===== src/rtl/pkt_serializer.sv =====
// Buffers {addr, data} packets in a FIFO and emits each as a 6-bit MSB-first serial frame.
// Define PKT_SERIALIZER_FLUSH_EN to add a synchronous FIFO flush input.
module pkt_serializer #(
  parameter int unsigned FIFO_DEPTH = 4,
  parameter int unsigned GAP_CYCLES = 2
) (
  input  logic                          clk,
  input  logic                          rst,
`ifdef PKT_SERIALIZER_FLUSH_EN
  input  logic                          flush,
`endif
  input  logic                          pkt_valid,
  input  logic [1:0]                    pkt_addr,
  input  logic [3:0]                    pkt_data,
  output logic                          pkt_ready,
  output logic                          out,
  output logic                          rx_ready,
  output logic                          busy,
  output logic [$clog2(FIFO_DEPTH):0]   fifo_count
);

  localparam int unsigned PtrW = $clog2(FIFO_DEPTH);
  localparam int unsigned CntW = PtrW + 1;
  localparam int unsigned GapW = $clog2(GAP_CYCLES + 1);

  typedef enum logic [1:0] {StIdle, StShift, StGap} state_e;

  state_e            state_q, state_d;
  logic [5:0]        mem_q [FIFO_DEPTH];
  logic [PtrW-1:0]   wr_ptr_q, rd_ptr_q;
  logic [CntW-1:0]   count_q;
  logic [5:0]        shift_q, shift_d;
  logic [2:0]        bit_cnt_q, bit_cnt_d;
  logic [GapW-1:0]   gap_cnt_q, gap_cnt_d;
  logic              out_q, out_d;
  logic              rx_ready_q, rx_ready_d;
  logic              flush_req;
  logic              push, pop;

`ifdef PKT_SERIALIZER_FLUSH_EN
  assign flush_req = flush;
`else
  assign flush_req = 1'b0;
`endif

  assign pkt_ready  = (count_q != CntW'(FIFO_DEPTH)) && !flush_req;
  assign push       = pkt_valid && pkt_ready;
  assign fifo_count = count_q;
  assign out        = out_q;
  assign rx_ready   = rx_ready_q;
  assign busy       = (state_q != StIdle);

  always_ff @(posedge clk) begin
    if (push) begin
      mem_q[wr_ptr_q] <= {pkt_addr, pkt_data};
    end
  end

  always_ff @(posedge clk or negedge rst) begin
    if (!rst) begin
      wr_ptr_q <= '0;
      rd_ptr_q <= '0;
      count_q  <= '0;
    end else if (flush_req) begin
      wr_ptr_q <= '0;
      rd_ptr_q <= '0;
      count_q  <= '0;
    end else begin
      if (push) wr_ptr_q <= wr_ptr_q + PtrW'(1);
      if (pop)  rd_ptr_q <= rd_ptr_q + PtrW'(1);
      if (push && !pop) begin
        count_q <= count_q + CntW'(1);
      end else if (!push && pop) begin
        count_q <= count_q - CntW'(1);
      end
    end
  end

  // Output bits are registered, so rx_ready trails the SHIFT state by one cycle.
  always_comb begin
    state_d    = state_q;
    shift_d    = shift_q;
    bit_cnt_d  = bit_cnt_q;
    gap_cnt_d  = gap_cnt_q;
    out_d      = 1'b0;
    rx_ready_d = 1'b0;
    pop        = 1'b0;
    unique case (state_q)
      StIdle: begin
        if (count_q != '0 && !flush_req) begin
          pop       = 1'b1;
          shift_d   = mem_q[rd_ptr_q];
          bit_cnt_d = 3'd6;
          state_d   = StShift;
        end
      end
      StShift: begin
        out_d      = shift_q[5];
        rx_ready_d = 1'b1;
        shift_d    = {shift_q[4:0], 1'b0};
        bit_cnt_d  = bit_cnt_q - 3'd1;
        if (bit_cnt_q == 3'd1) begin
          gap_cnt_d = GapW'(GAP_CYCLES - 1);
          state_d   = StGap;
        end
      end
      StGap: begin
        if (gap_cnt_q == '0) begin
          state_d = StIdle;
        end else begin
          gap_cnt_d = gap_cnt_q - GapW'(1);
        end
      end
      default: state_d = StIdle;
    endcase
  end

  always_ff @(posedge clk or negedge rst) begin
    if (!rst) begin
      state_q    <= StIdle;
      shift_q    <= '0;
      bit_cnt_q  <= '0;
      gap_cnt_q  <= '0;
      out_q      <= 1'b0;
      rx_ready_q <= 1'b0;
    end else begin
      state_q    <= state_d;
      shift_q    <= shift_d;
      bit_cnt_q  <= bit_cnt_d;
      gap_cnt_q  <= gap_cnt_d;
      out_q      <= out_d;
      rx_ready_q <= rx_ready_d;
    end
  end

endmodule

===== config.mk =====
export PLATFORM = asap7
export DESIGN_NAME = pkt_serializer
export DESIGN_NICKNAME = d
export VERILOG_FILES = /design/src/rtl/pkt_serializer.sv
export SDC_FILE = /design/constraint.sdc
export NUM_CORES = 1
export LEC_CHECK = 0
export ABC_AREA = 1
export ABC_CLOCK_PERIOD_IN_PS = 500
export BUFFER_PORTS_ARGS = -buffer_cell BUFx4_ASAP7_75t_R
export CORE_ASPECT_RATIO = 0.9
export CORE_MARGIN = 2
export CORE_UTILIZATION = 35
export CORNER = BC
export DETAILED_ROUTE_END_ITERATION = 8
export RECOVER_POWER = 100
export SLEW_MARGIN = 0
export SYNTH_ARGS = -nofsm -noshare
export SYNTH_HDL_FRONTEND = slang
export SYNTH_SLANG_ARGS = --single-unit

===== constraint.sdc =====
# times in ps, capacitances in fF
create_clock -name clk -period 500 [get_ports clk]
set_input_delay 0 -clock clk [delete_from_list [all_inputs] [get_ports clk]]
set_output_delay 0 -clock clk [all_outputs]
set_load 10 [all_outputs]

==> impl_metrics.tcl, run 1 <==
set metrics [dict create \
    io_pins 16 \
    path_class "flip-flop to flip-flop" \
    synth_top_area_share_pct 23.7 \
    grt_max_degree 23 \
    fin_crit_sh_pct 49.5 \
    io_buffers 15 \
    max_freq_mhz 4040 \
    first_iter_violations 25 \
    instances_no_fill 371 \
    gp_congestion 0.532 \
    synth_area_leaders "DFFASRHQNx1 24%, OAI21x1 22%, DFFHQNx1 20%" \
    finalHoldViolations 0 \
    drv_slew 0 \
    async_reset_ff_share_pct 47.8 \
    overflow 0 \
    viasPerCell 5.94 \
    post-place-cells 347 \
    syn_avg_cell_area_um2 0.139 \
    dp_hpwl_um 449 \
    p_per_area_mw_per_mm2 22000 \
    firstDrtPassIters 2 \
    synthTopCellsByCount "65 x OAI21x1, 36 x INVx1, 24 x DFFHQNx1" \
    clock_sinks 46 \
    synth.largest_area_cell "DFFASRHQNx1" \
    tns_ps 0 \
    synth.most_common_cell "OAI21x1" \
    grt_use_total_pct 3.79 \
    utilization_pct 41.9 \
    timing.final.ws_setup_ps 252 \
    finalSetupViolCount 0 \
    grt_pass1_vias 2043 \
    start_util_pct 36.5 \
    critPathMaxFanout 17 \
    yosysWarnings 1 \
    ys_seq_area_share_pct 43.7 \
    num_vias 2204 \
    clockRootBuffer "BUFx2" \
    yosys.area_share.xor_xnor_pct 4.11 \
    cts_buffer_depth 2 \
    post-cts-setup-buffers 0 \
    cp.required_ps 530 \
    arrival_ps 277 \
    die_area_um2 197 \
    fin_worst_skew_ps 4.28 \
    cts_resized 0 \
    rows 34 \
    h-tree-depth 2 \
    antennaDiodeCount 0 \
    ys.flop_type "DFFHQNx1" \
    rsz0062_at_grt "false" \
    cp-start-kind "flip-flop" \
    drive_gt1_share_pct 21.5 \
    status "finished, final reports clean" \
    drv_cap 0 \
    fp.dieH_um 13.5 \
    tightestPinTransition_ps 124 \
    drc 0 \
    cts_buffers 5 \
    post_drt_wl_per_cell_um 1.61 \
    tritoncts "done" \
    yosys_register_bits 46 \
    grt_pass1_wl_um 983 \
    routed_wirelength_um 599 \
    synth-simple-area-share_pct 12.0 \
    dp_slack_ps 278 \
    fillers 497 \
    final.min_clock_period_ps 248 \
    cts_hold_buf 16 \
    endpoint_kind "flip-flop" \
    synth-adder-area-share_pct 0 \
    fin_nets 311 \
    cts.clk_slew.worst_paths_ps 31 \
    postRouteAntennaNets 0 \
    placed_area_um2 38.8 \
    die_w_um 14.6 \
    synthDistinctLibCells 28 \
    area_growth_pct 14.6 \
    p_leak_uw 0.0186 \
    max-vdd-ir-drop_mv 4.83 \
    clk_latency_ps 41 \
    netlist_instances 252 \
    synthesis.area_um2 35.1 \
    core-area_um2 96.2 \
    hold_class "input pin to asynchronous set/reset pin" \
    synth_comb_area_leader "compound AO/OA/AOI/OAI gates" \
    slew_headroom_pct 61.2 \
    design_area_um2 40.3 \
    synth_compound_area_share_pct 32.5 \
]
==> kinds of logic after synthesis <==
family                    count (synthesis)
AOI/OAI and AO/OA                       104
xor gates and xnor gates                  9
buffers and inverters                    49
DFF                                      46
other                                     1
and+or+nand+nor                          43
==> worst paths after layout <==
path,from,end,slack [ps],cells past startpoint
max,fifo_count[2]$_DFFE_PN0P_,mem_q[3][5]$_DFFE_PP_,252,6
min,rst,rx_ready$_DFF_PN0_,4,4
max reg2reg,fifo_count[2]$_DFFE_PN0P_,mem_q[3][5]$_DFFE_PP_,252,6
min reg2reg,gap_cnt_q[1]$_DFFE_PN0P_,gap_cnt_q[1]$_DFFE_PN0P_,36,1
max in group asynchronous,rst,fifo_count[1]$_DFFE_PN0P_,476,4
min in group clk,pkt_valid,wr_ptr_q[0]$_DFFE_PN0P_,6,4
==> flip-flops by register name, indices dropped and copies added (netlist names) <==
| register | flops |
|---|---|
| rx_ready | 1 |
| out | 1 |
| fifo_count | 3 |
| rd_ptr_q | 2 |
| gap_cnt_q | 2 |
| shift_q | 6 |
| bit_cnt_q | 3 |
| wr_ptr_q | 2 |
| mem_q | 24 |
| state_q | 2 |
==> routing by layer <==
layer | track usage, % | up-vias | wire, um
M4 | 1.32 | 11 | 36
M2 | 9.53 | 1238 | 283
M1 | - | 894 | -
M6 | 0 | 0 | 0
M3 | 6.93 | 61 | 271
M7 | 0 | - | 0
M5 | 0.684 | 0 | 8
==> where the power goes <==
group	leakage, uW	switching [uW]	internal (uW)
clock network	0.000614	44.3	36.7
logic	0.0117	280	195
registers	0.00629	76.4	254
==> stage by stage <==
step | hold slack (ps) | total power [uW]
global route | 3.51 | 922
detailed placement | 8.44 | 827
CTS | 4.84 | 908
finish | 3.87 | 886
global placement | 8.93 | 826
floorplan | -16.9 | 777
==> worst max-delay path, stage by stage (launching register included) <==
cell and delay (ps):
DFFASRHQNx1 55, INVx1 28, AOI21x1 52, NAND2x1 48
INVx3 12, NAND2x1 20, OAI21x1 14
==> area by class of cell <==
type                    count  area (um2)  share of cell area [%]
multi-input cells         156        16.9                    41.9
flip-flops and latches     46        15.3                    38.1
repair buffers             31        2.52                    6.26
well taps                  68        1.98                    4.92
inverters                  40        1.79                    4.45
tie cells                  22       0.962                    2.39
clock buffers               7       0.773                    1.92
clock inverters             1      0.0437                   0.109
==> cell usage in the layout (no fill, tap or decap), drive strengths merged <==
cell type and count:
XOR2 6, AND2 4, AND5 1, OR2 2
XNOR2 3, OR3 1, DFFASRHQN 22, DFFHQN 24
BUF 38, NOR2 12, AOI21 10, OA21 10
TIEHI 22, INV 41, OAI21 65, NAND2 20
AND3 1, NOR3 2, AO21 19
(Power assumes the default switching activity.)
==> run 2: changes to the inputs <==
- ABC_CLOCK_PERIOD_IN_PS: 500 -> 250
- clock period: 500 -> 250 ps (I/O delays scaled with it)
==> run 2 against run 1 <==
  * Combinational power up 110%
  * Critical path depth unchanged
  * Total power rose by 100%
  * Clock skew up 0.66 ps
  * Hold slack worse by 2.2 ps
  * Routed wire length fell by 1.3%
  * Sequential cell count stayed put
  * Maximum frequency increased by 10%
  * Sequential power up 94%
  * Cell count is 1.3% higher
  * Highest routed layer unchanged
==> impl_metrics.tcl, run 2 (synthesis gave the netlist of run 1 again) <==
set metrics [dict create \
    io_buffers 15 \
    p_per_area_mw_per_mm2 43900 \
    multi_input_area_um2 16.9 \
    start_util_pct 36.5 \
    cts_buffer_depth 2 \
    rows 34 \
    fin_crit_sh_pct 89.7 \
    drc 0 \
    status "finished, final reports clean" \
    path_class "flip-flop to flip-flop" \
    num_vias 2190 \
    firstDrtPassIters 3 \
    grt_pass1_wl_um 1020 \
    gp_congestion 0.513 \
    drv_cap 0 \
    reg_top3 "mem_q (24), shift_q (6)" \
    viasPerCell 5.82 \
    die_w_um 14.6 \
    fp.dieH_um 13.5 \
    hold_class "input pin to asynchronous set/reset pin" \
    fin_nets 316 \
    regMostFlops "mem_q" \
    cp.required_ps 292 \
    dp_hpwl_um 464 \
    p_leak_uw 0.0190 \
    io_pins 16 \
    grt_pass1_vias 2096 \
    timing.final.ws_setup_ps 25.7 \
    clock_sinks 46 \
    critPathMaxFanout 9 \
    fin_worst_skew_ps 4.94 \
    die_area_um2 197 \
    max_freq_mhz 4460 \
    clk_latency_ps 43 \
    final.min_clock_period_ps 224 \
    wl_m2_um 271 \
    cp-start-kind "flip-flop" \
    h-tree-depth 2 \
    clockRootBuffer "BUFx2" \
    final_common_cell "OAI21x1" \
    slew_headroom_pct 75.5 \
    cts.clk_slew.worst_paths_ps 35 \
    dr_wl_m3_um 282 \
    routed_wirelength_um 591 \
    post_drt_wl_per_cell_um 1.57 \
    tns_ps 0 \
    grt_max_degree 23 \
    first_iter_violations 41 \
    drv_slew 0 \
    core-area_um2 96.2 \
    fillers 501 \
    overflow 0 \
    dp_slack_ps 46.1 \
    seqCellArea_um2 15.3 \
    antennaDiodeCount 0 \
    routed.top_layer "M5" \
    max-vdd-ir-drop_mv 9.74 \
    cts_buffers 5 \
    largest_register_ffs 24 \
    tritoncts "done" \
    postRouteAntennaNets 0 \
    arrival_ps 266 \
    area_growth_pct 15.9 \
    most-common-layout-cells "65 x OAI21x1, 37 x INVx1, 29 x BUFx2" \
    endpoint_kind "flip-flop" \
    rsz0062_at_grt "false" \
    finalHoldViolations 0 \
    m4_length_um 29 \
    grt_use_total_pct 3.91 \
    tightestPinTransition_ps 78.4 \
    drive_gt1_share_pct 23.4 \
    finalSetupViolCount 0 \
]
==> run 2: stage by stage <==
step                instances  utilization, %  hold WS (ps)  total power (uW)  area [um2]
finish                    376            42.3          1.69              1790        40.7
global route              376            42.3          2.00              1870        40.7
CTS                       376            42.8          1.89              1830        41.2
detailed placement        352            40.8          8.79              1670        39.2
global placement          352            40.8          8.91              1660        39.2
floorplan                 273               -         -16.9              1550        36.1
==> run 2: critical path, cell delays in order (launching register included) <==
cell and delay [ps]:
DFFASRHQNx1 56, INVx1 31, AOI21x1 36, NAND2x1 49
INVx3 8, NAND2x1 27, OAI21x1 11
==> run 2: area by class of cell <==
cell class	instances	share of cell area, %
Tie cell	22	2.36
Clock buffer	6	1.47
Clock inverter	2	0.501
Inverter	40	4.51
Tap cell	68	4.87
Multi-Input combinational cell	156	41.4
Timing Repair Buffer	36	7.20
Sequential cell	46	37.7
==> run 2: timing repair <==
| item | in CTS | in global routing |
|---|---|---|
| resized for setup | 0 | 0 |
| hold buffers | 16 | 0 |
| hold endpoints to repair | 49 | 0 |
| setup buffers | 0 | 0 |
==> run 2: worst paths after layout <==
| kind | start | to | slack (ps) | cells after the start |
|---|---|---|---|---|
| max | fifo_count[2]$_DFFE_PN0P_ | mem_q[3][2]$_DFFE_PP_ | 26 | 6 |
| min | rst | wr_ptr_q[1]$_DFFE_PN0P_ | 2 | 4 |
| max reg2reg | fifo_count[2]$_DFFE_PN0P_ | mem_q[3][2]$_DFFE_PP_ | 26 | 6 |
| min reg2reg | gap_cnt_q[1]$_DFFE_PN0P_ | gap_cnt_q[1]$_DFFE_PN0P_ | 37 | 1 |
| max in group asynchronous | rst | fifo_count[0]$_DFFE_PN0P_ | 228 | 4 |
| min in group clk | pkt_valid | wr_ptr_q[0]$_DFFE_PN0P_ | 4 | 4 |
==> run 2: where the power goes <==
part           total, uW  switching [uW]  leakage, uW  internal, uW
Combinational        987             585       0.0121           402
Clock                161            99.7     0.000609          61.6
Sequential           639             132      0.00629           508
==> run 2: routing by layer <==
| metal | global-route usage [%] | vias up |
|---|---|---|
| M1 | - | 904 |
| M4 | 1.20 | 10 |
| M6 | 0 | 0 |
| M5 | 0.892 | 0 |
| M7 | 0 | - |
| M2 | 9.52 | 1228 |
| M3 | 7.39 | 48 |
==> run 3: changes to the inputs <==
- REMOVE_ABC_BUFFERS: unset -> 1
==> run 3 against run 2 <==
  * Register-to-register slack gained 8 ps
  * Global-route usage shrank 0.16 points
  * Die area is the same
  * Clock skew grew 0.23 ps
==> impl_metrics.tcl, run 3 (synthesis gave the netlist of run 1 again) <==
set metrics [dict create \
    clock_sinks 46 \
    utilization_pct 42.5 \
    fp.dieH_um 13.5 \
    grt_pass1_vias 2026 \
    endpoint_kind "flip-flop" \
    h-tree-depth 2 \
    clockRootBuffer "BUFx2" \
    instances_no_fill 376 \
    antennaDiodeCount 0 \
    design_area_um2 40.9 \
    first_iter_violations 69 \
    cts_buffer_depth 2 \
    firstDrtPassIters 3 \
    io_buffers 15 \
    drc 0 \
    slew_headroom_pct 73.3 \
    cp-start-kind "flip-flop" \
    cts_buffers 5 \
    io_pins 16 \
    path_class "flip-flop to flip-flop" \
    dp_hpwl_um 443 \
    status "finished, final reports clean" \
    grt_use_total_pct 3.75 \
    die_area_um2 197 \
    cts.clk_slew.worst_paths_ps 36 \
    p_total_uw 1810 \
    critPathMaxFanout 10 \
    finalHoldViolations 0 \
    start_util_pct 36.5 \
    max-vdd-ir-drop_mv 10.4 \
    grt_max_degree 23 \
    reg_top3 "mem_q (24), shift_q (6)" \
    area_growth_pct 16.4 \
    final_common_cell "OAI21x1" \
    placed_area_um2 39.2 \
    final.min_clock_period_ps 216 \
    finalSetupViolCount 0 \
    fin_crit_sh_pct 86.3 \
    tns_ps 0 \
    most-common-layout-cells "65 x OAI21x1, 37 x INVx1, 29 x BUFx2" \
    tritoncts "done" \
    max_freq_mhz 4630 \
    tightestPinTransition_ps 85.4 \
    num_vias 2193 \
    clk_latency_ps 44 \
    arrival_ps 247 \
    core-area_um2 96.2 \
    cts_resized 0 \
    postRouteAntennaNets 0 \
    drv_slew 0 \
    cp.required_ps 282 \
    hold_class "input pin to asynchronous set/reset pin" \
    fin_nets 316 \
    gp_congestion 0.536 \
    regMostFlops "mem_q" \
    routed_wirelength_um 571 \
    drive_gt1_share_pct 23.4 \
    die_w_um 14.6 \
    post_drt_wl_per_cell_um 1.52 \
    p_per_area_mw_per_mm2 44200 \
    post-place-cells 352 \
    largest_register_ffs 24 \
    rsz0062_at_grt "false" \
    overflow 0 \
    rows 34 \
    p_leak_uw 0.0192 \
    fin_worst_skew_ps 5.17 \
    drv_cap 0 \
    grt_pass1_wl_um 977 \
    viasPerCell 5.83 \
]
[run 3: timing repair]
item | in CTS | in global routing
hold buffers | 16 | 0
endpoints found under the hold margin | 49 | 0
setup buffers | 0 | 0
[run 3: path summary, 6_finish.rpt]
path	startpoint	endpoint	slack, ps	depth (start not counted)
worst max-delay path	state_q[0]$_DFFE_PN0P_	gap_cnt_q[0]$_DFFE_PN0P_	34	6
worst min-delay path	rst	wr_ptr_q[1]$_DFFE_PN0P_	2	4
worst max register to register	state_q[0]$_DFFE_PN0P_	gap_cnt_q[0]$_DFFE_PN0P_	34	6
worst min register to register	gap_cnt_q[1]$_DFFE_PN0P_	gap_cnt_q[1]$_DFFE_PN0P_	36	1
max in group asynchronous	rst	bit_cnt_q[2]$_DFFE_PN0P_	228	4
min in group clk	pkt_valid	wr_ptr_q[0]$_DFFE_PN0P_	3	4
[run 3: report_power, final]
group	switching, uW	total, uW	internal [uW]
clock network	102	189	87.1
registers	124	632	508
logic	590	989	400
total	815	1810	994
[run 3: critical path: stages (launching register included)]
cell and delay, ps:
DFFASRHQNx1 78, NOR2x1 53, INVx4 21, NOR2x1 17, NOR2x1 17, NAND2x1 9, NAND2x1 8
[run 3: area by class of cell]
class	count	area, um2
inverter	40	1.84
timing repair buffer	36	2.93
sequential	46	15.3
clock inverter	2	0.175
tie	22	0.962
fill	480	55.3
tap	68	1.98
clock buffer	6	0.802
multi-input combinational	156	16.9
[run 3: per-layer routing]
metal,track usage (%),vias to the layer above,wire (um)
M6,0,0,0
M7,0,-,0
M4,1.18,16,23
M5,0.954,0,13
M1,-,904,-
M3,6.91,52,266
M2,9.23,1221,268
[run 3: through the flow]
| step | worst slack, ps | hold WS (ps) |
|---|---|---|
| finish | 34.2 | 2.35 |
| global placement | 48.7 | 8.65 |
| floorplan | 39.5 | -16.9 |
| detailed placement | 46.8 | 8.74 |
| CTS | 40.9 | 1.82 |
| global route | 21.9 | 0.660 |
